The PDK used here is ASAP7 with modified .lib files: the timing, capacitance and power values were changed, while the .lef, .gds and wire RC files are unchanged. All results below are for the modified .lib, and differ from what the original PDK gives.

--- config.mk ---
export PLATFORM = asap7
export DESIGN_NAME = reservation_station
export DESIGN_NICKNAME = d
export VERILOG_FILES = /design/src/rtl/reservation_station.sv
export SDC_FILE = /design/constraint.sdc
export NUM_CORES = 1
export LEC_CHECK = 0
export ABC_AREA = 1
export BUFFER_PORTS_ARGS = -buffer_cell BUFx2_ASAP7_75t_R
export CORE_AREA = 2 2 27.2 27.4
export CORNER = WC
export CTS_BUF_LIST = BUFx4_ASAP7_75t_R BUFx8_ASAP7_75t_R
export CTS_CLUSTER_SIZE = 30
export DETAILED_ROUTE_END_ITERATION = 10
export DIE_AREA = 0 0 29.2 29.4
export PLACE_DENSITY = 0.47
export SLEW_MARGIN = 5
export SYNTH_ARGS = -nofsm -noshare
export SYNTH_HDL_FRONTEND = slang
export SYNTH_HIERARCHICAL = 1
export SYNTH_MINIMUM_KEEP_SIZE = 0
export SYNTH_SLANG_ARGS = --single-unit
export WC_NLDM_LIB_FILES = /design/modified/asap7sc7p5t_AO_RVT_SS_nldm_211120.lib /design/modified/asap7sc7p5t_INVBUF_RVT_SS_nldm_220122.lib /design/modified/asap7sc7p5t_OA_RVT_SS_nldm_211120.lib /design/modified/asap7sc7p5t_SIMPLE_RVT_SS_nldm_211120.lib /design/modified/asap7sc7p5t_SEQ_RVT_SS_nldm_220123.lib
--- constraint.sdc ---
# times in ps, capacitances in fF
create_clock -name clock -period 580 [get_ports clock]
set_input_delay 58 -clock clock [delete_from_list [all_inputs] [get_ports clock]]
set_output_delay 58 -clock clock [all_outputs]
set_load 0.5 [all_outputs]
--- src/rtl/reservation_station.sv ---
// Tomasulo reservation station: accepts decoded instructions, renames destinations, snoops the CDB and
// dispatches ready entries to the functional unit. Define RS_OLDEST_FIRST_EN for age-based dispatch.

module rs_entry #(
  parameter int               TAG_W  = 2,
  parameter int               DATA_W = 16,
  parameter logic [TAG_W-1:0] MY_TAG = '0
) (
  input  logic              clock,
  input  logic              reset,
  input  logic              alloc,
  input  logic [2:0]        a_op,
  input  logic [DATA_W-1:0] a_vj,
  input  logic [DATA_W-1:0] a_vk,
  input  logic [TAG_W-1:0]  a_qj,
  input  logic [TAG_W-1:0]  a_qk,
  input  logic [3:0]        a_imm,
  input  logic              cdb_valid,
  input  logic [TAG_W-1:0]  cdb_tag,
  input  logic [DATA_W-1:0] cdb_data,
  input  logic              issue,
`ifdef RS_OLDEST_FIRST_EN
  input  logic              age_inc,
  output logic [TAG_W:0]    age,
`endif
  output logic              busy,
  output logic              ready,
  output logic [2:0]        op,
  output logic [DATA_W-1:0] vj,
  output logic [DATA_W-1:0] vk,
  output logic [3:0]        imm
);
  logic              busy_q, busy_d, issued_q, issued_d;
  logic [2:0]        op_q, op_d;
  logic [DATA_W-1:0] vj_q, vj_d, vk_q, vk_d;
  logic [TAG_W-1:0]  qj_q, qj_d, qk_q, qk_d;
  logic [3:0]        imm_q, imm_d;
  logic              cdb_hit;

  assign cdb_hit = cdb_valid && (cdb_tag != '0);

  always_comb begin
    busy_d   = busy_q;
    issued_d = issued_q;
    op_d     = op_q;
    vj_d     = vj_q;
    vk_d     = vk_q;
    qj_d     = qj_q;
    qk_d     = qk_q;
    imm_d    = imm_q;
    if (alloc) begin
      busy_d   = 1'b1;
      issued_d = 1'b0;
      op_d     = a_op;
      vj_d     = a_vj;
      vk_d     = a_vk;
      qj_d     = a_qj;
      qk_d     = a_qk;
      imm_d    = a_imm;
    end else if (busy_q) begin
      if (issue) issued_d = 1'b1;
      if (cdb_hit && qj_q == cdb_tag) begin
        vj_d = cdb_data;
        qj_d = '0;
      end
      if (cdb_hit && qk_q == cdb_tag) begin
        vk_d = cdb_data;
        qk_d = '0;
      end
      // our own result on the bus retires the entry
      if (cdb_hit && cdb_tag == MY_TAG) busy_d = 1'b0;
    end
  end

  always_ff @(posedge clock or posedge reset) begin
    if (reset) begin
      busy_q   <= 1'b0;
      issued_q <= 1'b0;
      op_q     <= '0;
      vj_q     <= '0;
      vk_q     <= '0;
      qj_q     <= '0;
      qk_q     <= '0;
      imm_q    <= '0;
    end else begin
      busy_q   <= busy_d;
      issued_q <= issued_d;
      op_q     <= op_d;
      vj_q     <= vj_d;
      vk_q     <= vk_d;
      qj_q     <= qj_d;
      qk_q     <= qk_d;
      imm_q    <= imm_d;
    end
  end

`ifdef RS_OLDEST_FIRST_EN
  logic [TAG_W:0] age_q, age_d;

  always_comb begin
    age_d = age_q;
    if (alloc)                                  age_d = '0;
    else if (busy_q && age_inc && age_q != '1)  age_d = age_q + 1'b1;
  end

  always_ff @(posedge clock or posedge reset) begin
    if (reset) age_q <= '0;
    else       age_q <= age_d;
  end

  assign age = age_q;
`endif

  assign busy  = busy_q;
  assign ready = busy_q && !issued_q && (qj_q == '0) && (qk_q == '0);
  assign op    = op_q;
  assign vj    = vj_q;
  assign vk    = vk_q;
  assign imm   = imm_q;
endmodule

module reservation_station #(
  parameter int NUM_ENTRIES = 3,
  parameter int TAG_W       = 2,
  parameter int DATA_W      = 16
) (
  input  logic              clock,
  input  logic              reset,
  input  logic [2:0]        opcode,
  input  logic [2:0]        RX,
  input  logic [2:0]        RY,
  input  logic [2:0]        RZ,
  input  logic [3:0]        immediate,
  output logic              stall,
  output logic [2:0]        rd_addr_a,
  output logic [2:0]        rd_addr_b,
  input  logic [DATA_W-1:0] rd_data_a,
  input  logic [DATA_W-1:0] rd_data_b,
  input  logic              rd_busy_a,
  input  logic              rd_busy_b,
  input  logic [TAG_W-1:0]  rd_tag_a,
  input  logic [TAG_W-1:0]  rd_tag_b,
  output logic              rename_we,
  output logic [2:0]        rename_reg,
  output logic [TAG_W-1:0]  rename_tag,
  input  logic              cdb_valid,
  input  logic [TAG_W-1:0]  cdb_tag,
  input  logic [DATA_W-1:0] cdb_data,
  output logic              fu_valid,
  input  logic              fu_ready,
  output logic [2:0]        fu_opcode,
  output logic [DATA_W-1:0] fu_a,
  output logic [DATA_W-1:0] fu_b,
  output logic [3:0]        fu_imm,
  output logic [TAG_W-1:0]  fu_tag
);
  localparam logic [2:0] OP_LD = 3'b010;
  localparam logic [2:0] OP_SD = 3'b011;

  logic [NUM_ENTRIES-1:0]             e_busy, e_ready, e_alloc, e_issue;
  logic [NUM_ENTRIES-1:0][2:0]        e_op;
  logic [NUM_ENTRIES-1:0][DATA_W-1:0] e_vj, e_vk;
  logic [NUM_ENTRIES-1:0][3:0]        e_imm;
`ifdef RS_OLDEST_FIRST_EN
  logic [NUM_ENTRIES-1:0][TAG_W:0]    e_age;
  logic [TAG_W:0]                     sel_age;
`endif

  logic              accept, fu_load, sel_found;
  logic [TAG_W-1:0]  alloc_tag, sel_tag;
  logic [DATA_W-1:0] opa_v, opb_v, sel_a, sel_b;
  logic [TAG_W-1:0]  opa_q, opb_q;
  logic [2:0]        sel_op;
  logic [3:0]        sel_imm;

  // stall only looks at registered busy bits, so a same-edge free is seen a cycle later
  assign stall      = &e_busy;
  assign accept     = !stall && !opcode[2];
  assign rd_addr_a  = RY;
  assign rd_addr_b  = (opcode == OP_SD) ? RX : RZ;
  assign rename_we  = accept && !reset && (opcode != OP_SD);
  assign rename_reg = RX;
  assign rename_tag = alloc_tag;

  always_comb begin
    alloc_tag = '0;
    for (int i = NUM_ENTRIES-1; i >= 0; i--)
      if (!e_busy[i]) alloc_tag = TAG_W'(i+1);
  end

  always_comb begin
    if (!rd_busy_a) begin
      opa_v = rd_data_a; opa_q = '0;
    end else if (cdb_valid && cdb_tag != '0 && cdb_tag == rd_tag_a) begin
      opa_v = cdb_data;  opa_q = '0;
    end else begin
      opa_v = '0;        opa_q = rd_tag_a;
    end
    if (opcode == OP_LD) begin
      opb_v = '0;        opb_q = '0;
    end else if (!rd_busy_b) begin
      opb_v = rd_data_b; opb_q = '0;
    end else if (cdb_valid && cdb_tag != '0 && cdb_tag == rd_tag_b) begin
      opb_v = cdb_data;  opb_q = '0;
    end else begin
      opb_v = '0;        opb_q = rd_tag_b;
    end
  end

  always_comb begin
    sel_found = 1'b0;
    sel_tag   = '0;
    sel_op    = '0;
    sel_a     = '0;
    sel_b     = '0;
    sel_imm   = '0;
`ifdef RS_OLDEST_FIRST_EN
    sel_age   = '0;
    // strict compare keeps the lowest index on equal ages
    for (int i = 0; i < NUM_ENTRIES; i++)
      if (e_ready[i] && (!sel_found || e_age[i] > sel_age)) begin
        sel_found = 1'b1;
        sel_age   = e_age[i];
        sel_tag   = TAG_W'(i+1);
        sel_op    = e_op[i];
        sel_a     = e_vj[i];
        sel_b     = e_vk[i];
        sel_imm   = e_imm[i];
      end
`else
    for (int i = NUM_ENTRIES-1; i >= 0; i--)
      if (e_ready[i]) begin
        sel_found = 1'b1;
        sel_tag   = TAG_W'(i+1);
        sel_op    = e_op[i];
        sel_a     = e_vj[i];
        sel_b     = e_vk[i];
        sel_imm   = e_imm[i];
      end
`endif
  end

  assign fu_load = !fu_valid || fu_ready;

  always_comb begin
    e_alloc = '0;
    e_issue = '0;
    for (int i = 0; i < NUM_ENTRIES; i++) begin
      e_alloc[i] = accept && (alloc_tag == TAG_W'(i+1));
      e_issue[i] = fu_load && sel_found && (sel_tag == TAG_W'(i+1));
    end
  end

  for (genvar g = 0; g < NUM_ENTRIES; g++) begin : g_ent
    rs_entry #(.TAG_W(TAG_W), .DATA_W(DATA_W), .MY_TAG(TAG_W'(g+1))) u_ent (
      .clock     (clock),
      .reset     (reset),
      .alloc     (e_alloc[g]),
      .a_op      (opcode),
      .a_vj      (opa_v),
      .a_vk      (opb_v),
      .a_qj      (opa_q),
      .a_qk      (opb_q),
      .a_imm     (immediate),
      .cdb_valid (cdb_valid),
      .cdb_tag   (cdb_tag),
      .cdb_data  (cdb_data),
      .issue     (e_issue[g]),
`ifdef RS_OLDEST_FIRST_EN
      .age_inc   (accept),
      .age       (e_age[g]),
`endif
      .busy      (e_busy[g]),
      .ready     (e_ready[g]),
      .op        (e_op[g]),
      .vj        (e_vj[g]),
      .vk        (e_vk[g]),
      .imm       (e_imm[g])
    );
  end

  logic              fu_valid_q, fu_valid_d;
  logic [2:0]        fu_opcode_q, fu_opcode_d;
  logic [DATA_W-1:0] fu_a_q, fu_a_d, fu_b_q, fu_b_d;
  logic [3:0]        fu_imm_q, fu_imm_d;
  logic [TAG_W-1:0]  fu_tag_q, fu_tag_d;

  always_comb begin
    fu_valid_d  = fu_valid_q;
    fu_opcode_d = fu_opcode_q;
    fu_a_d      = fu_a_q;
    fu_b_d      = fu_b_q;
    fu_imm_d    = fu_imm_q;
    fu_tag_d    = fu_tag_q;
    if (fu_load) begin
      fu_valid_d = sel_found;
      if (sel_found) begin
        fu_opcode_d = sel_op;
        fu_a_d      = sel_a;
        fu_b_d      = sel_b;
        fu_imm_d    = sel_imm;
        fu_tag_d    = sel_tag;
      end
    end
  end

  always_ff @(posedge clock or posedge reset) begin
    if (reset) begin
      fu_valid_q  <= 1'b0;
      fu_opcode_q <= '0;
      fu_a_q      <= '0;
      fu_b_q      <= '0;
      fu_imm_q    <= '0;
      fu_tag_q    <= '0;
    end else begin
      fu_valid_q  <= fu_valid_d;
      fu_opcode_q <= fu_opcode_d;
      fu_a_q      <= fu_a_d;
      fu_b_q      <= fu_b_d;
      fu_imm_q    <= fu_imm_d;
      fu_tag_q    <= fu_tag_d;
    end
  end

  assign fu_valid  = fu_valid_q;
  assign fu_opcode = fu_opcode_q;
  assign fu_a      = fu_a_q;
  assign fu_b      = fu_b_q;
  assign fu_imm    = fu_imm_q;
  assign fu_tag    = fu_tag_q;
endmodule

--- asap7_excerpts/config.mk ---
# Excerpt of asap7/config.mk
# The design's config.mk overrides what is set with ?=.
export DONT_USE_CELLS          = *x1p*_ASAP7* *xp*_ASAP7*
export DONT_USE_CELLS          += SDF* ICG*
export PLACE_DENSITY ?= 0.60
export MIN_ROUTING_LAYER       ?= M2
export MIN_CLK_ROUTING_LAYER   ?= M4
export MAX_ROUTING_LAYER       ?= M7
--- asap7_excerpts/tech.lef ---
# Excerpt of asap7/lef/asap7_tech_1x_201209.lef
LAYER M2
  TYPE ROUTING ;
  DIRECTION HORIZONTAL ;
  WIDTH 0.018 ;
  PITCH 0.045 0.036 ;
END M2
LAYER M3
  TYPE ROUTING ;
  DIRECTION VERTICAL ;
  PITCH 0.036 ;
  WIDTH 0.018 ;
END M3
LAYER M4
  TYPE ROUTING ;
  DIRECTION HORIZONTAL ;
  PITCH 0.048 ;
  WIDTH 0.024 ;
END M4
LAYER M5
  TYPE ROUTING ;
  DIRECTION VERTICAL ;
  PITCH 0.048 ;
  WIDTH 0.024 ;
END M5
LAYER M6
  TYPE ROUTING ;
  DIRECTION HORIZONTAL ;
  PITCH 0.064 ;
  WIDTH 0.032 ;
END M6
LAYER M7
  TYPE ROUTING ;
  DIRECTION VERTICAL ;
  PITCH 0.064 ;
  WIDTH 0.032 ;
  TYPE ROUTING ;
  DIRECTION VERTICAL ;
END M7
# Excerpt of asap7/lef/asap7sc7p5t_28_R_1x_220121a.lef
SITE asap7sc7p5t
  CLASS CORE ;
  SIZE 0.054 BY 0.270 ;
END asap7sc7p5t
--- asap7_excerpts/setRC.tcl ---
# Excerpt of asap7/setRC.tcl
# kohm/um and fF/um, for estimates until the routed wires are extracted.
set_layer_rc -layer M2 -resistance 4.62311E-02 -capacitance 1.84542E-01
set_layer_rc -layer M3 -resistance 3.63251E-02 -capacitance 1.53955E-01
set_layer_rc -layer M4 -resistance 2.03083E-02 -capacitance 1.89434E-01
set_layer_rc -layer M5 -resistance 1.93005E-02 -capacitance 1.71593E-01
set_layer_rc -layer M6 -resistance 1.18619E-02 -capacitance 1.76146E-01
set_layer_rc -layer M7 -resistance 1.25311E-02 -capacitance 1.47030E-01
set_wire_rc -signal -resistance 3.23151E-02 -capacitance 1.73323E-01
set_wire_rc -clock -resistance 5.13971E-02 -capacitance 1.44549E-01
--- asap7_excerpts/modified/cells.lib ---
/* modified .lib: these are not the original PDK's values */
/* Excerpt of the modified library that the flow read. It holds, for a selection of cell families,
   the type with the most total area after synthesis of run 1. Some cells of the worst setup path
   after synthesis of run 1 are included. Delay tables are given for some arcs of that path, cut to
   the rows and columns near its slews and loads. Of an arc's conditions, only those that set its
   delay on the path are kept. The other tables are samples, cut to their first index points. Units
   and nominal conditions, the same in each file, are given once. Everything else is left out. */
/* /design/modified/asap7sc7p5t_AO_RVT_SS_nldm_211120.lib (modified) */
library (asap7sc7p5t_AO_RVT_SS_nldm_211120) {
  delay_model : table_lookup;
  capacitive_load_unit (1,ff);
  leakage_power_unit : "1pW";
  time_unit : "1ps";
  voltage_unit : "1V";
  input_threshold_pct_fall : 50;
  input_threshold_pct_rise : 50;
  nom_voltage : 0.63;
  output_threshold_pct_fall : 50;
  output_threshold_pct_rise : 50;
  slew_lower_threshold_pct_fall : 10;
  slew_lower_threshold_pct_rise : 10;
  slew_upper_threshold_pct_fall : 90;
  slew_upper_threshold_pct_rise : 90;
  lu_table_template (delay_template_7x7_x1) {
    variable_1 : input_net_transition;
    variable_2 : total_output_net_capacitance;
  }
  cell (AOI21x1_ASAP7_75t_R) {
    area : 0.11664;
    leakage_power () {
      value : 4214.43;
    }
    pin (Y) {
      direction : output;
      function : "(!A1 * !B) + (!A2 * !B)";
      timing () {
        related_pin : "A1";
        timing_sense : negative_unate;
        timing_type : combinational;
        cell_rise (delay_template_7x7_x1) {
          index_1 ("5, 10, 20");
          index_2 ("0.36, 0.72, 1.44");
          values ( \
            "22.1619, 26.685, 35.3939", \
            "24.3495, 28.9055, 37.7404", \
            "28.4895, 33.2679, 42.1494" \
          );
        }
      }
    }
    pin (A1) {
      direction : input;
      capacitance : 0.833855;
    }
    pin (A2) {
      direction : input;
      capacitance : 0.717135;
    }
    pin (B) {
      direction : input;
      capacitance : 0.863743;
    }
  }
}
/* /design/modified/asap7sc7p5t_INVBUF_RVT_SS_nldm_220122.lib (modified) */
library (asap7sc7p5t_INVBUF_RVT_SS_nldm_211120) {
  lu_table_template (delay_template_7x7_x1) {
    variable_1 : input_net_transition;
    variable_2 : total_output_net_capacitance;
  }
  cell (BUFx2_ASAP7_75t_R) {
    area : 0.0729;
    leakage_power () {
      value : 2960.86;
    }
    pin (Y) {
      direction : output;
      function : "A";
      timing () {
        related_pin : "A";
        timing_sense : positive_unate;
        timing_type : combinational;
        cell_rise (delay_template_7x7_x1) {
          index_1 ("20, 40");
          index_2 ("1.44, 2.88");
          values ( \
            "43.3506, 50.9971", \
            "53.2179, 60.8941" \
          );
        }
        cell_fall (delay_template_7x7_x1) {
          index_1 ("20, 40, 80");
          index_2 ("1.44, 2.88, 5.76");
          values ( \
            "47.7897, 54.5301, 65.9854", \
            "57.9843, 64.736, 76.1457", \
            "74.0748, 81.2739, 93.1228" \
          );
        }
      }
    }
    pin (A) {
      direction : input;
      capacitance : 0.562215;
    }
  }
  cell (BUFx3_ASAP7_75t_R) {
    area : 0.08748;
    pin (Y) {
      direction : output;
      function : "A";
      timing () {
        related_pin : "A";
        timing_sense : positive_unate;
        timing_type : combinational;
        cell_fall (delay_template_7x7_x1) {
          index_1 ("10, 20, 40");
          index_2 ("2.88, 5.76, 11.52");
          values ( \
            "43.2368, 51.4153, 65.9042", \
            "48.5406, 56.7391, 71.2401", \
            "58.5848, 66.8141, 81.3092" \
          );
        }
      }
    }
    pin (A) {
      direction : input;
      capacitance : 0.652355;
    }
  }
  cell (INVx1_ASAP7_75t_R) {
    area : 0.04374;
    leakage_power () {
      value : 1492.1;
    }
    pin (Y) {
      direction : output;
      function : "!A";
      timing () {
        related_pin : "A";
        timing_sense : negative_unate;
        timing_type : combinational;
        cell_rise (delay_template_7x7_x1) {
          index_1 ("20, 40");
          index_2 ("0.72, 1.44");
          values ( \
            "19.3167, 25.4366", \
            "25.613, 34.0693" \
          );
        }
      }
    }
    pin (A) {
      direction : input;
      capacitance : 0.520889;
    }
  }
}
/* /design/modified/asap7sc7p5t_OA_RVT_SS_nldm_211120.lib (modified) */
library (asap7sc7p5t_OA_RVT_SS_nldm_211120) {
  lu_table_template (delay_template_7x7_x1) {
    variable_1 : input_net_transition;
    variable_2 : total_output_net_capacitance;
  }
  power_lut_template (power_template_7x7_x1) {
    variable_1 : input_transition_time;
    variable_2 : total_output_net_capacitance;
  }
  cell (OAI21x1_ASAP7_75t_R) {
    area : 0.11664;
    leakage_power () {
      value : 4448.46;
    }
    pin (Y) {
      direction : output;
      function : "(!A1 * !A2) + (!B)";
      timing () {
        related_pin : "B";
        timing_sense : negative_unate;
        timing_type : combinational;
        when : "(!A1 * A2)";
        cell_rise (delay_template_7x7_x1) {
          index_1 ("10, 20, 40");
          index_2 ("0.72, 1.44");
          values ( \
            "18.8039, 23.3953", \
            "24.6788, 30.2652", \
            "32.5768, 40.379" \
          );
        }
      }
      internal_power () {
        related_pin : "B";
        when : "(!A1 * A2)";
        rise_power (power_template_7x7_x1) {
          index_1 ("5, 10");
          index_2 ("0.72, 1.44");
          values ( \
            "0.223869, 0.22667", \
            "0.21989, 0.222685" \
          );
        }
      }
    }
    pin (A1) {
      direction : input;
      capacitance : 0.832874;
    }
    pin (A2) {
      direction : input;
      capacitance : 0.708237;
    }
    pin (B) {
      direction : input;
      capacitance : 0.945724;
    }
  }
}
/* /design/modified/asap7sc7p5t_SIMPLE_RVT_SS_nldm_211120.lib (modified) */
library (asap7sc7p5t_SIMPLE_RVT_SS_nldm_211120) {
  lu_table_template (delay_template_7x7_x1) {
    variable_1 : input_net_transition;
    variable_2 : total_output_net_capacitance;
  }
  power_lut_template (power_template_7x7_x1) {
    variable_1 : input_transition_time;
    variable_2 : total_output_net_capacitance;
  }
  cell (AND2x2_ASAP7_75t_R) {
    area : 0.08748;
    leakage_power () {
      value : 6617.29;
    }
    pin (Y) {
      direction : output;
      function : "(A * B)";
      internal_power () {
        related_pin : "B";
        rise_power (power_template_7x7_x1) {
          index_1 ("5, 10");
          index_2 ("1.44, 2.88");
          values ( \
            "0.119409, 0.124612", \
            "0.117949, 0.122807" \
          );
        }
      }
    }
    pin (A) {
      direction : input;
      capacitance : 0.371422;
    }
    pin (B) {
      direction : input;
      capacitance : 0.407022;
    }
  }
  cell (AND4x1_ASAP7_75t_R) {
    area : 0.10206;
    pin (Y) {
      direction : output;
      function : "(A * B * C * D)";
      timing () {
        related_pin : "A";
        timing_sense : positive_unate;
        timing_type : combinational;
        cell_rise (delay_template_7x7_x1) {
          index_1 ("20, 40");
          index_2 ("0.72, 1.44, 2.88");
          values ( \
            "49.8047, 57.4062, 70.2617", \
            "56.5989, 64.1137, 76.8412" \
          );
        }
      }
    }
    pin (A) {
      direction : input;
      capacitance : 0.459041;
    }
    pin (B) {
      direction : input;
      capacitance : 0.424081;
    }
    pin (C) {
      direction : input;
      capacitance : 0.421066;
    }
    pin (D) {
      direction : input;
      capacitance : 0.436979;
    }
  }
  cell (NAND2x1_ASAP7_75t_R) {
    area : 0.08748;
    leakage_power () {
      value : 2559.95;
    }
    pin (Y) {
      direction : output;
      function : "(!A) + (!B)";
      timing () {
        related_pin : "A";
        timing_sense : negative_unate;
        timing_type : combinational;
        cell_rise (delay_template_7x7_x1) {
          index_1 ("5, 10");
          index_2 ("0.72, 1.44, 2.88");
          values ( \
            "25.0597, 33.0058, 48.5631", \
            "27.8123, 35.8266, 51.4485" \
          );
        }
      }
    }
    pin (A) {
      direction : input;
      capacitance : 0.989642;
    }
    pin (B) {
      direction : input;
      capacitance : 0.989155;
    }
  }
  cell (OR2x2_ASAP7_75t_R) {
    area : 0.08748;
    leakage_power () {
      value : 3262.26;
    }
    pin (Y) {
      direction : output;
      function : "(A) + (B)";
      timing () {
        related_pin : "A";
        timing_sense : positive_unate;
        timing_type : combinational;
        cell_rise (delay_template_7x7_x1) {
          index_1 ("5, 10");
          index_2 ("1.44, 2.88");
          values ( \
            "40.0221, 48.163", \
            "42.9112, 51.0443" \
          );
        }
      }
    }
    pin (A) {
      direction : input;
      capacitance : 0.364236;
    }
    pin (B) {
      direction : input;
      capacitance : 0.374852;
    }
  }
  cell (TIEHIx1_ASAP7_75t_R) {
    area : 0.04374;
    leakage_power () {
      value : 2.46017;
    }
    pin (H) {
      direction : output;
      function : "1";
    }
  }
  cell (XOR2x2_ASAP7_75t_R) {
    area : 0.16038;
    leakage_power () {
      value : 8821.3;
    }
    pin (Y) {
      direction : output;
      function : "(A * !B) + (!A * B)";
      timing () {
        related_pin : "A";
        timing_sense : positive_unate;
        timing_type : combinational;
        when : "!B";
        cell_rise (delay_template_7x7_x1) {
          index_1 ("5, 10");
          index_2 ("1.44, 2.88, 5.76");
          values ( \
            "50.5387, 59.88, 75.975", \
            "52.7672, 62.0885, 78.1721" \
          );
        }
      }
    }
    pin (A) {
      direction : input;
      capacitance : 0.940453;
    }
    pin (B) {
      direction : input;
      capacitance : 1.00028;
    }
  }
}
/* /design/modified/asap7sc7p5t_SEQ_RVT_SS_nldm_220123.lib (modified) */
library (asap7sc7p5t_SEQ_RVT_SS_nldm_220123) {
  lu_table_template (delay_template_7x7) {
    variable_1 : input_net_transition;
    variable_2 : total_output_net_capacitance;
  }
  power_lut_template (passive_power_template_7x1) {
    variable_1 : input_transition_time;
  }
  cell (DFFASRHQNx1_ASAP7_75t_R) {
    area : 0.37908;
    leakage_power () {
      value : 6767.42;
    }
    pin (QN) {
      direction : output;
      function : "IQN";
      timing () {
        related_pin : "CLK";
        timing_sense : non_unate;
        timing_type : rising_edge;
        cell_rise (delay_template_7x7) {
          index_1 ("5, 10, 20");
          index_2 ("1.44, 2.88, 5.76");
          values ( \
            "114.452, 132.923, 163.494", \
            "116.996, 135.462, 166.032", \
            "122.101, 140.569, 171.139" \
          );
        }
      }
    }
    pin (CLK) {
      direction : input;
      capacitance : 0.355865;
      internal_power () {
        when : "(!D * !RESETN * !SETN * !QN)";
        rise_power (passive_power_template_7x1) {
          index_1 ("5, 10");
          values ( \
            "0.225004, 0.223338" \
          );
        }
      }
    }
    pin (D) {
      direction : input;
      capacitance : 0.432805;
    }
    pin (RESETN) {
      direction : input;
      capacitance : 0.5773;
    }
    pin (SETN) {
      direction : input;
      capacitance : 0.841656;
    }
    ff (IQN,IQNN) {
      clear : "!SETN";
      clocked_on : "CLK";
      next_state : "!D";
      preset : "!RESETN";
    }
  }
}
# results with the modified .lib
== Use of the excerpt's cells after synthesis of run 1 ==
{| class="wikitable"
|+ Cells by type
! library cell !! number !! area of all instances (µm²)
|-
| DFFASRHQNx1 || 177 || 67.097
|-
| OAI21x1 || 191 || 22.278
|-
| AND2x2 || 243 || 21.258
|-
| NAND2x1 || 215 || 18.808
|-
| INVx1 || 302 || 13.209
|-
| AOI21x1 || 82 || 9.564
|-
| BUFx2 || 89 || 6.488
|-
| OR2x2 || 35 || 3.062
|-
| XOR2x2 || 12 || 1.925
|-
| BUFx3 || 16 || 1.400
|-
| AND4x1 || 5 || 0.510
|-
| TIEHIx1 || 4 || 0.175
|-
| other types (12) || 249 || 29.204
|-
| all cells || 1,620 || 194.978
|}

== Cell delays on the worst setup path before layout of run 1 ==
Ideal clock, no wire load.

* Path type: flip-flop to flip-flop
* Launch clock arrival: 0.0 ps

{| class="wikitable"
|+ Arc by arc
! library cell !! arc !! edge in and out !! input slew (ps) !! load capacitance (fF) !! cell delay (ps)
|-
| DFFASRHQNx1 || CLK -> QN || rise -> rise || 0.0 || 2.79 || 129.2
|-
| INVx4 || A -> Y || rise -> fall || 83.4 || 2.75 || 29.4
|-
| INVx1 || A -> Y || fall -> rise || 31.9 || 1.32 || 29.2
|-
| AND4x1 || A -> Y || rise -> rise || 35.2 || 0.56 || 53.3
|-
| BUFx2 || A -> Y || rise -> rise || 25.0 || 1.17 || 44.4
|-
| INVx1 || A -> Y || rise -> fall || 22.0 || 1.21 || 21.1
|-
| BUFx3 || A -> Y || fall -> fall || 22.3 || 8.18 || 64.0
|-
| BUFx2 || A -> Y || fall -> fall || 49.6 || 4.65 || 75.8
|-
| OA21x2 || A1 -> Y || fall -> fall || 44.9 || 0.95 || 82.3
|-
| OAI21x1 || B -> Y || fall -> rise || 29.8 || 0.79 || 29.2
|-
| AND2x4 || A -> Y || rise -> rise || 70.5 || 0.43 || 43.2
|}

* Data arrival time: 601.0 ps
* Required time: 533.4 ps
* Slack: -67.7 ps

# results with the modified .lib
==> qor.json, run 1 <==
{
  "critical_path_fanout_max": 4,
  "nets": 2050,
  "slowest_stage": "DFFASRHQNx1_ASAP7_75t_R",
  "r2r_end": "g_ent[2].u_ent/vj[6]$_DFFE_PP0P_",
  "cp-start-kind": "register",
  "timing.hold.worst.class": "in -> reg",
  "numClockSinks": 177,
  "total_power_mw": 2.01,
  "worst_path_largest_cell_delay_ps": 147,
  "proportion_of_layout_cells_with_a_drive_suffix_above_1_pct": 43.9,
  "cts_buffers": 17,
  "syn-mean-instance-area_um2": 0.120,
  "final_design_instance_area_without_fill_um2": 237,
  "max-cap-violations": 0,
  "dpl.hpwl_mm": 4.02,
  "slew_violations": 0,
  "total_die_area_um2": 858,
  "place.gp.congestion": 0.578,
  "reg_power_share_pct": 29.7,
  "cp_common_cell": "BUFx6f_ASAP7_75t_R",
  "drt_first_pass_iters": 3,
  "route.vias.total": 13800,
  "power_density_mw_per_mm2": 8490,
  "io-pin-count": 131,
  "timing.critical_path.arrival_ps": 780,
  "drt.antenna.violating_nets": 0,
  "clock.fmax_ghz": 1.56,
  "die_h_um": 29.4,
  "synth_largest_area_cell": "DFFASRHQNx1_ASAP7_75t_R",
  "pin_count_of_the_biggest_net_entering_global_routing": 46,
  "clk-insertion-delay-late_ps": 151,
  "hold_path_origin": "fu_ready",
  "seq_area_frac_synth_pct": 34.4,
  "power_switching_mw": 0.811,
  "r2r.worst_path.cells": 10,
  "setup-violations-final": 144,
  "initial_cell_density_of_the_core_pct": 30.9,
  "antenna-diode-count": 0,
  "synth.yosys.warnings": 35,
  "cts_htree_levels": 4,
  "routed_wl_per_cell_um": 2.46,
  "worst_slack_ps": -60.0,
  "first_global_vias": 12600,
  "result_of_the_run": "complete, but fails checks",
  "worst_clock_skew_ps": 12.4,
  "final.period_utilization_pct": 110,
  "comb_power_share_pct": 61.3,
  "irDropWorstVdd_mv": 2.55,
  "worst_hold_path.endpoint": "fu_valid$_DFFE_PP0P_",
  "netlist_top_cells_area": "DFFASRHQNx1_ASAP7_75t_R 34%, OAI21x1_ASAP7_75t_R 11%, AND2x2_ASAP7_75t_R 11%",
  "worst-slew-pin-transition_ps": 225,
  "timing.critical_path.required_ps": 720,
  "fillerInstances": 3298,
  "crit_path_end_kind": "register",
  "rr_startpoint": "g_ent[2].u_ent/busy$_DFF_PP0_",
  "grt_use_total_pct": 7.52,
  "grt_ovf": 0,
  "synthesis.instances": 1620,
  "final_core_density_pct": 37.5,
  "timing_worst_setup_path_type": "reg -> reg",
  "placed_area_um2": 217,
  "grt_first_pass_wirelength_mm": 7.91,
  "timing.critical_path.cells": "INVx4 -> INVx3 -> AND4x2 -> BUFx6f -> BUFx6f -> INVx8 -> NAND2x2 -> OA21x2 -> OAI21x1 -> AND2x4",
  "post_synth_design_cell_area_um2": 195,
  "synth.distinct_cells": 24,
  "hold_path_depth": 5,
  "count_of_input_and_output_buffers": 124,
  "power.switching_fraction_pct": 40.3,
  "power.leakage_nw": 5460,
  "cts-root-buf": "BUFx8_ASAP7_75t_R",
  "cell_internal_pwr_mw": 1.19,
  "routed_via_density": 6.22,
  "layout_min_cycle_time_ps": 640,
  "x_dimension_of_the_die_um": 29.2,
  "row_count": 93,
  "floorplan_core_area_um2": 631,
  "cts_tree": "done",
  "failed_checks": "setup timing",
  "detail_route.drc_violations": 0,
  "dr.first_iter.drc_count": 197,
  "clk_path_buf_depth": 2,
  "slew_headroom_pct": 29.6,
  "timing.reg2reg.setup_slack_ps": -60,
  "clockPowerShare_pct": 9.0,
  "detail_route.wirelength_mm": 5.46,
  "hold_violations": 0,
  "synthDominantCellAreaShare_pct": 34.4,
  "clk_pin_slew_ps": 39,
  "area_growth_pct": 21.4,
  "rsz_0062_raised_after_global_routing": "true",
  "ys_ff_latch": 177
}
critical path: cells and delay by family (launching register included):
family	cells	cell delay, ps
buf+inv	5	180
simple gates	3	166
flops	1	147
compound gates	2	131
what timing repair did:
item	in CTS	in global routing
gates cloned	21	8
setup buffers	16	9
setup endpoints to repair	169	166
pin swaps	37	50
hold buffers	6	0
endpoints found under the hold margin	86	0
gates resized for setup	162	93
Yosys cell counts:
cell type	instances
AND3x1_ASAP7_75t_R	24
INVx3_ASAP7_75t_R	2
AOI21x1_ASAP7_75t_R	82
AND2x2_ASAP7_75t_R	243
XNOR2x2_ASAP7_75t_R	4
INVx1_ASAP7_75t_R	302
BUFx6f_ASAP7_75t_R	15
AND4x1_ASAP7_75t_R	5
OA21x2_ASAP7_75t_R	97
OR2x2_ASAP7_75t_R	35
TIEHIx1_ASAP7_75t_R	4
NAND2x1_ASAP7_75t_R	215
NAND2x2_ASAP7_75t_R	1
AO21x1_ASAP7_75t_R	26
BUFx12f_ASAP7_75t_R	7
OAI21x1_ASAP7_75t_R	191
AND2x4_ASAP7_75t_R	62
BUFx2_ASAP7_75t_R	89
INVx2_ASAP7_75t_R	5
INVx4_ASAP7_75t_R	2
BUFx4f_ASAP7_75t_R	4
BUFx3_ASAP7_75t_R	16
DFFASRHQNx1_ASAP7_75t_R	177
XOR2x2_ASAP7_75t_R	12
state kept, by name, indices dropped and copies added (netlist names), 2 cells and up:
| signal | flops |
|---|---|
| g_ent.u_ent/issued_q | 3 |
| fu_tag | 2 |
| g_ent.u_ent/imm | 12 |
| g_ent.u_ent/op | 9 |
| g_ent.u_ent/qk_q | 6 |
| fu_a | 16 |
| g_ent.u_ent/vj | 48 |
| g_ent.u_ent/qj_q | 6 |
| fu_imm | 4 |
| g_ent.u_ent/busy | 3 |
| g_ent.u_ent/vk | 48 |
| fu_b | 16 |
| fu_opcode | 3 |
area by class of cell:
type | instances | area, um2 | area share [%]
tie cells | 177 | 7.74 | 3.27
multi-input cells | 997 | 106 | 44.9
well taps | 233 | 6.79 | 2.87
repair inverters | 4 | 0.481 | 0.203
clock inverters | 11 | 1.12 | 0.474
clock buffers | 20 | 3.28 | 1.39
inverters | 311 | 14.5 | 6.12
repair buffers | 289 | 29.6 | 12.5
flip-flops and latches | 177 | 67.1 | 28.3
kinds of logic after synthesis:
group,Yosys count,share of synthesized area [%]
and+or+nand+nor,585,28.2
buffers and inverters,442,13.4
AOI/OAI and AO/OA,396,22.6
DFF,177,34.4
xor gates and xnor gates,16,1.32
other,4,0.0897
power groups by stage:
stage	Clock [mW]	Sequential [mW]	Combinational, mW
final	0.181	0.598	1.23
after global routing	0.193	0.605	1.31
after CTS	0.185	0.592	1.18
after detailed placement	0	0.594	1.07
after global placement	0	0.594	1.07
after floorplan	0	0.582	0.914
worst max-delay path by stage:
stage	start	endpoint	slack, ps	depth (start not counted)
6_report	g_ent[2].u_ent/busy$_DFF_PP0_	g_ent[2].u_ent/vj[6]$_DFFE_PP0P_	-60	10
5_1_grt	g_ent[1].u_ent/busy$_DFF_PP0_	g_ent[1].u_ent/vj[9]$_DFFE_PP0P_	-78	9
3_5_place_dp	opcode[2]	g_ent[2].u_ent/vj[4]$_DFFE_PP0P_	-106	8
3_3_place_gp	opcode[2]	g_ent[2].u_ent/vj[4]$_DFFE_PP0P_	-107	8
4_1_cts	g_ent[0].u_ent/busy$_DFF_PP0_	g_ent[2].u_ent/vj[2]$_DFFE_PP0P_	-60	7
2_1_floorplan	g_ent[0].u_ent/busy$_DFF_PP0_	g_ent[2].u_ent/vk[3]$_DFFE_PP0P_	-16	9
layout by cell type (no fill, tap or decap):
cell type	Yosys	final
INVx3_ASAP7_75t_R	2	7
BUFx6f_ASAP7_75t_R	15	53
INVx5_ASAP7_75t_R	0	3
BUFx4_ASAP7_75t_R	0	3
DFFASRHQNx1_ASAP7_75t_R	177	177
CKINVDCx5p33_ASAP7_75t_R	0	1
INVx4_ASAP7_75t_R	2	12
AND4x1_ASAP7_75t_R	5	4
OAI21x1_ASAP7_75t_R	191	191
AND2x2_ASAP7_75t_R	243	236
NAND2x2_ASAP7_75t_R	1	64
BUFx2_ASAP7_75t_R	89	187
AND3x4_ASAP7_75t_R	0	5
BUFx8_ASAP7_75t_R	0	17
BUFx10_ASAP7_75t_R	0	3
OA21x2_ASAP7_75t_R	97	97
BUFx16f_ASAP7_75t_R	0	3
AO21x1_ASAP7_75t_R	26	26
INVx6_ASAP7_75t_R	0	1
AND3x1_ASAP7_75t_R	24	19
XNOR2x2_ASAP7_75t_R	4	4
XOR2x2_ASAP7_75t_R	12	12
BUFx12f_ASAP7_75t_R	7	13
BUFx4f_ASAP7_75t_R	4	5
AND2x4_ASAP7_75t_R	62	69
AOI21x1_ASAP7_75t_R	82	82
INVx8_ASAP7_75t_R	0	4
AND4x2_ASAP7_75t_R	0	1
BUFx3_ASAP7_75t_R	16	21
INVx2_ASAP7_75t_R	5	12
INVx1_ASAP7_75t_R	302	286
TIEHIx1_ASAP7_75t_R	4	177
BUFx24_ASAP7_75t_R	0	1
BUFx5_ASAP7_75t_R	0	3
NAND2x1_ASAP7_75t_R	215	152
OR2x2_ASAP7_75t_R	35	35
stage by stage:
step	hold slack, ps	instances	setup WS, ps	setup TNS [ps]
5_1_grt	16.0	2219	-77.9	-8178
4_1_cts	17.5	2204	-59.6	-6361
6_report	20.6	2219	-60.0	-5692
3_3_place_gp	116	2131	-107	-11238
3_5_place_dp	116	2131	-106	-11381
2_1_floorplan	100	1793	-15.8	-704
metal layers:
| metal | wire [um] | vias to the layer above | GRT usage (%) |
|---|---|---|---|
| M1 | - | 5385 | - |
| M2 | 2440 | 7704 | 19.4 |
| M3 | 2420 | 625 | 13.4 |
| M4 | 450 | 80 | 2.31 |
| M5 | 147 | 2 | 1.85 |
| M6 | 0 | 0 | 0 |
| M7 | 0 | - | 0 |
Note: power is estimated with default switching activity, not from simulation.
==> run 2, diff against run 1 <==
ABC_AREA = 0   (was 1)
CORE_AREA = 1 1 25.2 25.4   (was 2 2 27.2 27.4)
CTS_BUF_LIST = BUFx8_ASAP7_75t_R   (was BUFx4_ASAP7_75t_R BUFx8_ASAP7_75t_R)
DIE_AREA = 0 0 26.2 26.4   (was 0 0 29.2 29.4)
PLACE_DENSITY = 0.48   (was 0.47)
# results with the modified .lib
==> qor.json, run 2 <==
{
  "synth_largest_area_cell": "DFFASRHQNx1_ASAP7_75t_R",
  "grt_use_total": {"value": 9.02, "unit": "%", "change": "+1.5 points"},
  "timing.critical_path.arrival": {"value": 779, "unit": "ps", "change": "-2 ps"},
  "critical_path_fanout_max": {"value": 18, "change": "+14"},
  "power_density": {"value": 8440, "unit": "mW/mm2", "change": "-0.59%"},
  "timing.critical_path.cells": "BUFx3 -> XNOR2x1 -> OR5x1 -> BUFx6f -> OA211x2 -> AOI221x1",
  "result_of_the_run": "complete, but fails checks",
  "grt_first_pass_wirelength": {"value": 7.53, "unit": "mm", "change": "-4.8%"},
  "seq_area_frac_synth": {"value": 37.3, "unit": "%", "change": "+2.9 points"},
  "synth.cells.most_frequent": "310 x INVx1_ASAP7_75t_R, 177 x DFFASRHQNx1_ASAP7_75t_R, 176 x BUFx2_ASAP7_75t_R",
  "crit_buf_inv": {"value": 2, "change": "-3"},
  "cts-root-buf": "BUFx8_ASAP7_75t_R",
  "adder_cell_area_share_of_the_yosys_netlist": {"value": 0, "unit": "%", "change": "unchanged"},
  "worst_path_largest_cell_delay": {"value": 144, "unit": "ps", "change": "-3 ps"},
  "clk_path_buf_depth": {"value": 2, "change": "unchanged"},
  "initial_cell_density_of_the_core": {"value": 30.6, "unit": "%", "change": "-0.29 points"},
  "io-pin-count": {"value": 131, "change": "unchanged"},
  "detail_route.drc_violations": {"value": 0, "change": "unchanged"},
  "post_synth_design_cell_area": {"value": 180, "unit": "um2", "change": "-7.9%"},
  "place.gp.congestion": {"value": 0.577, "change": "-0.24%"},
  "layout_min_cycle_time": {"value": 686, "unit": "ps", "change": "+46.4 ps"},
  "synth_xor_area_share": {"value": 0.763, "unit": "%", "change": "-0.55 points"},
  "area_growth_pct": 17.5,
  "detail_route.wirelength": {"value": 5.25, "unit": "mm", "change": "-4.0%"},
  "dpl.hpwl": {"value": 3.79, "unit": "mm", "change": "-5.7%"},
  "hold_violations": {"value": 0, "change": "unchanged"},
  "yosys_most_used_dff": "DFFASRHQNx1_ASAP7_75t_R",
  "clk-insertion-delay-late": {"value": 151, "unit": "ps", "change": "about the same"},
  "area_fraction_in_compound_gates_after_synthesis": {"value": 31.6, "unit": "%", "change": "+9.0 points"},
  "netlist_top_cells_area": "DFFASRHQNx1_ASAP7_75t_R 37%, AOI221x1_ASAP7_75t_R 11%, INVx1_ASAP7_75t_R 7.5%",
  "timing.hold.worst.class": "in -> reg",
  "grt_ovf": {"value": 0, "change": "unchanged"},
  "total_power": {"value": 1.78, "unit": "mW", "change": "-11%"},
  "final.setup.tns": {"value": -11640, "unit": "ps", "change": "-5948 ps"},
  "cp-start-kind": "register",
  "worst-slew-pin-transition": {"value": 248, "unit": "ps", "change": "+22.2 ps"},
  "synthesis.instances": {"value": 1385, "change": "-15%"},
  "timing_worst_setup_path_type": "reg -> reg",
  "ys_ff_latch": {"value": 177, "change": "unchanged"},
  "setup-violations-final": {"value": 163, "change": "+13%"},
  "layout.cells.most_common_list": "300 x INVx1_ASAP7_75t_R, 180 x BUFx2_ASAP7_75t_R, 177 x DFFASRHQNx1_ASAP7_75t_R, 177 x TIEHIx1_ASAP7_75t_R, 97 x OA211x2_ASAP7_75t_R",
  "worst_clock_skew": {"value": 11.8, "unit": "ps", "change": "-0.634 ps"},
  "worst_slack": {"value": -106, "unit": "ps", "change": "-46.4 ps"},
  "timing.critical_path.required": {"value": 672, "unit": "ps", "change": "-48 ps"},
  "rsz_0062_raised_after_global_routing": "true",
  "mostFrequentLayoutCell": "INVx1_ASAP7_75t_R",
  "max-cap-violations": {"value": 0, "change": "unchanged"},
  "post_synth_and_or_nand_nor_area_fraction": {"value": 13.2, "unit": "%", "change": "-15 points"},
  "synth_comb_area_leader": "compound AO/OA/AOI/OAI gates",
  "row_count": {"value": 90, "change": "-3.2%"},
  "routed_wl_per_cell": {"value": 2.84, "unit": "um", "change": "+15%"},
  "worst_path_dominant_cell_family": "compound AO/OA/AOI/OAI gates",
  "routed_via_density": {"value": 7.36, "change": "+18%"},
  "drt_first_pass_iters": {"value": 4, "change": "+1"},
  "clk_pin_slew": {"value": 38, "unit": "ps", "change": "about the same"},
  "antenna-diode-count": {"value": 0, "change": "unchanged"},
  "die_h": {"value": 26.4, "unit": "um", "change": "-10%"},
  "async_flop_share": {"value": 100, "unit": "%", "change": "unchanged"},
  "power.leakage": {"value": 3920, "unit": "nW", "change": "-28%"},
  "slowest_stage": "DFFASRHQNx1_ASAP7_75t_R",
  "proportion_of_layout_cells_with_a_drive_suffix_above_1": {"value": 39.8, "unit": "%", "change": "-4.1 points"},
  "timing.reg2reg.setup_slack": {"value": -106, "unit": "ps", "change": "-46 ps"},
  "pin_count_of_the_biggest_net_entering_global_routing": {"value": 58, "change": "+26%"},
  "route.vias.total": {"value": 13600, "change": "-1.4%"},
  "irDropWorstVdd": {"value": 2.16, "unit": "mV", "change": "-15%"},
  "floorplan_core_area": {"value": 587, "unit": "um2", "change": "-7.0%"},
  "total_die_area": {"value": 692, "unit": "um2", "change": "-19%"},
  "synth.yosys.warnings": {"value": 35, "change": "unchanged"},
  "slew_headroom": {"value": 22.7, "unit": "%", "change": "-6.9 points"},
  "place.detailed.instances": {"value": 1771, "change": "-17%"},
  "clock.fmax": {"value": 1.46, "unit": "GHz", "change": "-6.8%"},
  "numClockSinks": {"value": 177, "change": "unchanged"},
  "cts_buffers": {"value": 17, "change": "unchanged"},
  "final.period_utilization": {"value": 118, "unit": "%", "change": "+8.0 points"},
  "cts_tree": "done",
  "synthDominantCellAreaShare": {"value": 37.3, "unit": "%", "change": "+2.9 points"},
  "count_of_input_and_output_buffers": {"value": 124, "change": "unchanged"},
  "cts_htree_levels": {"value": 4, "change": "unchanged"},
  "slew_violations": {"value": 0, "change": "unchanged"},
  "drt.antenna.violating_nets": {"value": 0, "change": "unchanged"},
  "first_global_vias": {"value": 11900, "change": "-5.1%"},
  "dr.first_iter.drc_count": {"value": 231, "change": "+17%"},
  "yosys.cell_count.top_type": "INVx1_ASAP7_75t_R",
  "crit_path_end_kind": "register",
  "failed_checks": "setup timing",
  "nets": {"value": 1732, "change": "-16%"},
  "syn-mean-instance-area": {"value": 0.130, "unit": "um2", "change": "+7.8%"},
  "x_dimension_of_the_die": {"value": 26.2, "unit": "um", "change": "-10%"},
  "synth.distinct_cells": {"value": 34, "change": "+42%"},
  "final_cell_count_no_fill": {"value": 1849, "change": "-17%"}
}
-- run 2: cell count changes in the layout (fill, tap and decap cells not counted), moves of 77 or more --
cell,before,now
AOI221x1_ASAP7_75t_R,0,96
NAND2x1_ASAP7_75t_R,152,30
AOI21x1_ASAP7_75t_R,82,5
OAI21x1_ASAP7_75t_R,191,10
OA211x2_ASAP7_75t_R,0,97
AND2x2_ASAP7_75t_R,236,94
-- run 2: path summary, 6_finish.rpt --
| check | from | endpoint | depth (start not counted) |
|---|---|---|---|
| worst max register to register | g_ent[2].u_ent/qj_q[0]$_DFFE_PP0P_ | g_ent[2].u_ent/vj[7]$_DFFE_PP0P_ | 6 |
| min in group asynchronous | reset | fu_opcode[1]$_DFFE_PP0P_ | 4 |
| max in group asynchronous | reset | g_ent[2].u_ent/vj[9]$_DFFE_PP0P_ | 5 |
| worst max-delay path | g_ent[2].u_ent/qj_q[0]$_DFFE_PP0P_ | g_ent[2].u_ent/vj[7]$_DFFE_PP0P_ | 6 |
| worst min-delay path | fu_ready | fu_valid$_DFFE_PP0P_ | 3 |
| worst min register to register | g_ent[2].u_ent/issued_q$_DFFE_PP0P_ | g_ent[2].u_ent/issued_q$_DFFE_PP0P_ | 1 |
-- run 2: power breakdown --
group	internal [mW]	switching (mW)
combinational	0.519	0.476
clock	0.0897	0.0998
sequential	0.524	0.0702
total	1.13	0.646
-- run 2: area by class of cell --
cell class,instances,area (um2)
fillers,2897,375
multi-input cells,685,84.8
flip-flops and latches,177,67.1
repair buffers,279,26.4
inverters,311,14.1
tie cells,177,7.74
well taps,180,5.25
clock buffers,20,3.50
repair inverters,8,1.30
clock inverters,12,0.977
-- run 2: cells by family after synthesis --
family	after synthesis
other	4
AO/OA/AOI/OAI	410
flip-flops	177
buffers and inverters	521
AND/OR/NAND/NOR	265
XOR/XNOR	8
-- run 2: routing by layer --
metal	up-vias	wire, um	GRT usage [%]
M1	4923	-	-
M4	104	403	2.01
M3	747	2420	16.7
M5	2	127	2.13
M6	0	0	0.0182
M7	-	0	0
M2	7825	2300	23.5
-- run 2: per-stage QoR --
step           hold slack (ps)  util (%)  area [um2]  worst slack, ps
2_1_floorplan              101         -         189             -127
3_3_place_gp               107      33.6         197             -106
3_5_place_dp               110      33.6         197             -108
4_1_cts                   5.15      35.4         208            -97.8
5_1_grt                   6.52      36.0         211             -122
6_report                  13.8      36.0         211             -106
-- run 2: worst min-delay path, delay by kind of cell --
family                 cells  cell delay [ps]
AND/OR/NAND/NOR            2              105
buffers and inverters      1               32
-- run 2: timing repair --
| action | CTS | global route |
|---|---|---|
| hold endpoints to repair | 61 | 0 |
| gates resized for setup | 102 | 73 |
| gates cloned | 14 | 6 |
| hold buffers | 7 | 0 |
| pin swaps | 16 | 39 |
| endpoints found under the setup margin | 174 | 173 |
| setup buffers | 14 | 7 |
==> run 3, diff against run 2 <==
BUFFER_PORTS_ARGS = -buffer_cell BUFx3_ASAP7_75t_R   (was -buffer_cell BUFx2_ASAP7_75t_R)
CORE_AREA = 0.8 0.8 25 25.2   (was 1 1 25.2 25.4)
DIE_AREA = 0 0 25.8 26   (was 0 0 26.2 26.4)
# results with the modified .lib
==> qor.json, run 3 (same netlist as run 2, synthesis figures left out) <==
{
  "pin_count_of_the_biggest_net_entering_global_routing": {"value": 58, "change": "unchanged"},
  "max-cap-violations": {"value": 0, "change": "unchanged"},
  "slew_violations": {"value": 0, "change": "unchanged"},
  "setup-violations-final": {"value": 170, "change": "+4.3%"},
  "placed_area": {"value": 198, "unit": "um2", "change": "+0.39%"},
  "nets": {"value": 1744, "change": "+0.69%"},
  "dr.first_iter.drc_count": {"value": 321, "change": "+39%"},
  "cts-root-buf": "BUFx8_ASAP7_75t_R",
  "worst-slew-pin-transition": {"value": 248, "unit": "ps", "change": "+0.734 ps"},
  "worst_clock_skew": {"value": 14.8, "unit": "ps", "change": "+3.01 ps"},
  "area_growth_pct": 18.8,
  "count_of_input_and_output_buffers": {"value": 124, "change": "unchanged"},
  "detail_route.wirelength": {"value": 5.25, "unit": "mm", "change": "about the same"},
  "final.period_utilization": {"value": 119, "unit": "%", "change": "+0.36 points"},
  "die_h": {"value": 26, "unit": "um", "change": "-1.5%"},
  "grt_first_pass_wirelength": {"value": 7.55, "unit": "mm", "change": "+0.32%"},
  "power.leakage": {"value": 4020, "unit": "nW", "change": "+2.6%"},
  "timing.hold.worst.class": "in -> reg",
  "proportion_of_layout_cells_with_a_drive_suffix_above_1": {"value": 40.4, "unit": "%", "change": "+0.61 points"},
  "crit_path_end_kind": "register",
  "dpl.hpwl": {"value": 3.77, "unit": "mm", "change": "-0.45%"},
  "antenna-diode-count": {"value": 0, "change": "unchanged"},
  "io-pin-count": {"value": 131, "change": "unchanged"},
  "grt_use_total": {"value": 9.36, "unit": "%", "change": "+0.34 points"},
  "route.vias.total": {"value": 13600, "change": "-0.029%"},
  "cp_common_cell": "BUFx6f_ASAP7_75t_R",
  "worst_path_largest_cell_delay": {"value": 139, "unit": "ps", "change": "-5 ps"},
  "cp-startpoint": "g_ent[2].u_ent/qj_q[0]$_DFFE_PP0P_",
  "rsz_0062_raised_after_global_routing": "true",
  "numClockSinks": {"value": 177, "change": "unchanged"},
  "drt_first_pass_iters": {"value": 4, "change": "unchanged"},
  "power_density": {"value": 8300, "unit": "mW/mm2", "change": "-1.7%"},
  "grt_ovf": {"value": 0, "change": "unchanged"},
  "cts_buffers": {"value": 17, "change": "unchanged"},
  "total_die_area": {"value": 671, "unit": "um2", "change": "-3.0%"},
  "critical_path_fanout_max": {"value": 18, "change": "unchanged"},
  "place.gp.congestion": {"value": 0.578, "change": "+0.19%"},
  "mostFrequentLayoutCell": "INVx1_ASAP7_75t_R",
  "initial_cell_density_of_the_core": {"value": 30.6, "unit": "%", "change": "unchanged"},
  "cts_tree": "done",
  "clk_pin_slew": {"value": 41, "unit": "ps", "change": "+2 ps"},
  "rr_startpoint": "g_ent[2].u_ent/qj_q[0]$_DFFE_PP0P_",
  "slowest_stage": "DFFASRHQNx1_ASAP7_75t_R",
  "critPathCapture": "g_ent[2].u_ent/vj[6]$_DFFE_PP0P_",
  "final_design_instance_area_without_fill": {"value": 213, "unit": "um2", "change": "+1.1%"},
  "result_of_the_run": "complete, but fails checks",
  "routed_via_density": {"value": 7.31, "change": "-0.67%"},
  "layout.cells.most_common_list": "299 x INVx1_ASAP7_75t_R, 177 x DFFASRHQNx1_ASAP7_75t_R, 177 x TIEHIx1_ASAP7_75t_R, 155 x BUFx3_ASAP7_75t_R, 103 x AND2x2_ASAP7_75t_R",
  "routed_wl_per_cell": {"value": 2.82, "unit": "um", "change": "-0.63%"},
  "worst_slack": {"value": -108, "unit": "ps", "change": "-2.08 ps"},
  "timing.critical_path.cells": "BUFx3 -> XNOR2x1 -> OR5x1 -> BUFx6f -> OAI21x1 -> BUFx6f -> AOI221x1",
  "x_dimension_of_the_die": {"value": 25.8, "unit": "um", "change": "-1.5%"},
  "r2r_end": "g_ent[2].u_ent/vj[6]$_DFFE_PP0P_",
  "clock.fmax": {"value": 1.45, "unit": "GHz", "change": "-0.30%"},
  "first_global_vias": {"value": 11900, "change": "+0.092%"},
  "row_count": {"value": 90, "change": "unchanged"},
  "timing.critical_path.arrival": {"value": 820, "unit": "ps", "change": "+41 ps"},
  "cp-start-kind": "register",
  "timing.critical_path.required": {"value": 711, "unit": "ps", "change": "+39 ps"},
  "hold_violations": {"value": 0, "change": "unchanged"},
  "irDropWorstVdd": {"value": 2.01, "unit": "mV", "change": "-7.0%"},
  "slew_headroom": {"value": 22.4, "unit": "%", "change": "-0.23 points"},
  "timing.reg2reg.setup_slack": {"value": -108, "unit": "ps", "change": "-2 ps"},
  "layout_min_cycle_time": {"value": 688, "unit": "ps", "change": "+2.08 ps"},
  "total_power": {"value": 1.77, "unit": "mW", "change": "-0.63%"},
  "drt.antenna.violating_nets": {"value": 0, "change": "unchanged"},
  "failed_checks": "setup timing",
  "detail_route.drc_violations": {"value": 0, "change": "unchanged"},
  "timing_worst_setup_path_type": "reg -> reg",
  "cts_htree_levels": {"value": 4, "change": "unchanged"},
  "floorplan_core_area": {"value": 587, "unit": "um2", "change": "unchanged"},
  "clk-insertion-delay-late": {"value": 161, "unit": "ps", "change": "+10 ps"},
  "clk_path_buf_depth": {"value": 2, "change": "unchanged"},
  "r2r.worst_path.cells": {"value": 7, "change": "+1"}
}
==> run 3: timing repair <==
action / CTS / global route
resized for setup: 80 / 68
endpoints found under the setup margin: 173 / 177
setup buffers: 16 / 11
cloned: 11 / 3
pin swaps: 30 / 23
hold buffers: 21 / 4
endpoints found under the hold margin: 103 / 7
==> run 3: layer usage <==
layer | GRT usage (%) | wire length (um)
M4 | 3.08 | 416
M5 | 1.93 | 107
M7 | 0 | 0
M3 | 16.9 | 2380
M6 | 0 | 0
M2 | 24.1 | 2340
==> run 3: worst max-delay path: cells and delay by family, from the launching register on <==
kind / cells / cell delay, ps
flip-flops: 1 / 139
XOR/XNOR: 1 / 49
AO/OA/AOI/OAI: 2 / 120
AND/OR/NAND/NOR: 1 / 128
buffers and inverters: 3 / 221
==> run 3: how the worst min path moves through the flow <==
stage	startpoint	cells after the start	slack, ps	end
6_report	rd_tag_b[0]	3	15	g_ent[1].u_ent/qk_q[0]$_DFFE_PP0P_
5_1_grt	rd_tag_b[0]	3	4	g_ent[1].u_ent/qk_q[0]$_DFFE_PP0P_
4_1_cts	cdb_data[7]	3	0.04	g_ent[2].u_ent/vk[7]$_DFFE_PP0P_
3_5_place_dp	reset	2	98	g_ent[0].u_ent/op[1]$_DFFE_PP0P_
3_3_place_gp	reset	2	97	g_ent[0].u_ent/op[1]$_DFFE_PP0P_
2_1_floorplan	cdb_tag[0]	2	101	g_ent[2].u_ent/busy$_DFF_PP0_
==> run 3: area by class of cell <==
cell class / instances / area [um2]
fill: 2903 / 373
timing repair buffer: 297 / 29.6
clock inverter: 15 / 2.26
tap: 180 / 5.25
timing repair inverter: 4 / 0.583
inverter: 311 / 14.0
sequential: 177 / 67.1
clock buffer: 17 / 2.97
tie: 177 / 7.74
multi-input combinational: 683 / 84.0
==> run 3: per-stage QoR <==
step | cells | setup slack [ps] | hold slack (ps) | TNS, ps | util, %
4_1_cts | 1844 | -104 | 0.0403 | -11558 | 35.7
3_5_place_dp | 1765 | -104 | 98.2 | -11916 | 33.7
5_1_grt | 1861 | -122 | 3.53 | -14992 | 36.4
3_3_place_gp | 1765 | -92.4 | 96.9 | -11531 | 33.7
2_1_floorplan | 1558 | -127 | 101 | -10761 | -
6_report | 1861 | -108 | 15.0 | -12098 | 36.4
==> run 3: power by group <==
part	switching, mW	internal, mW
clock	0.113	0.0814
sequential	0.0690	0.523
combinational	0.464	0.516
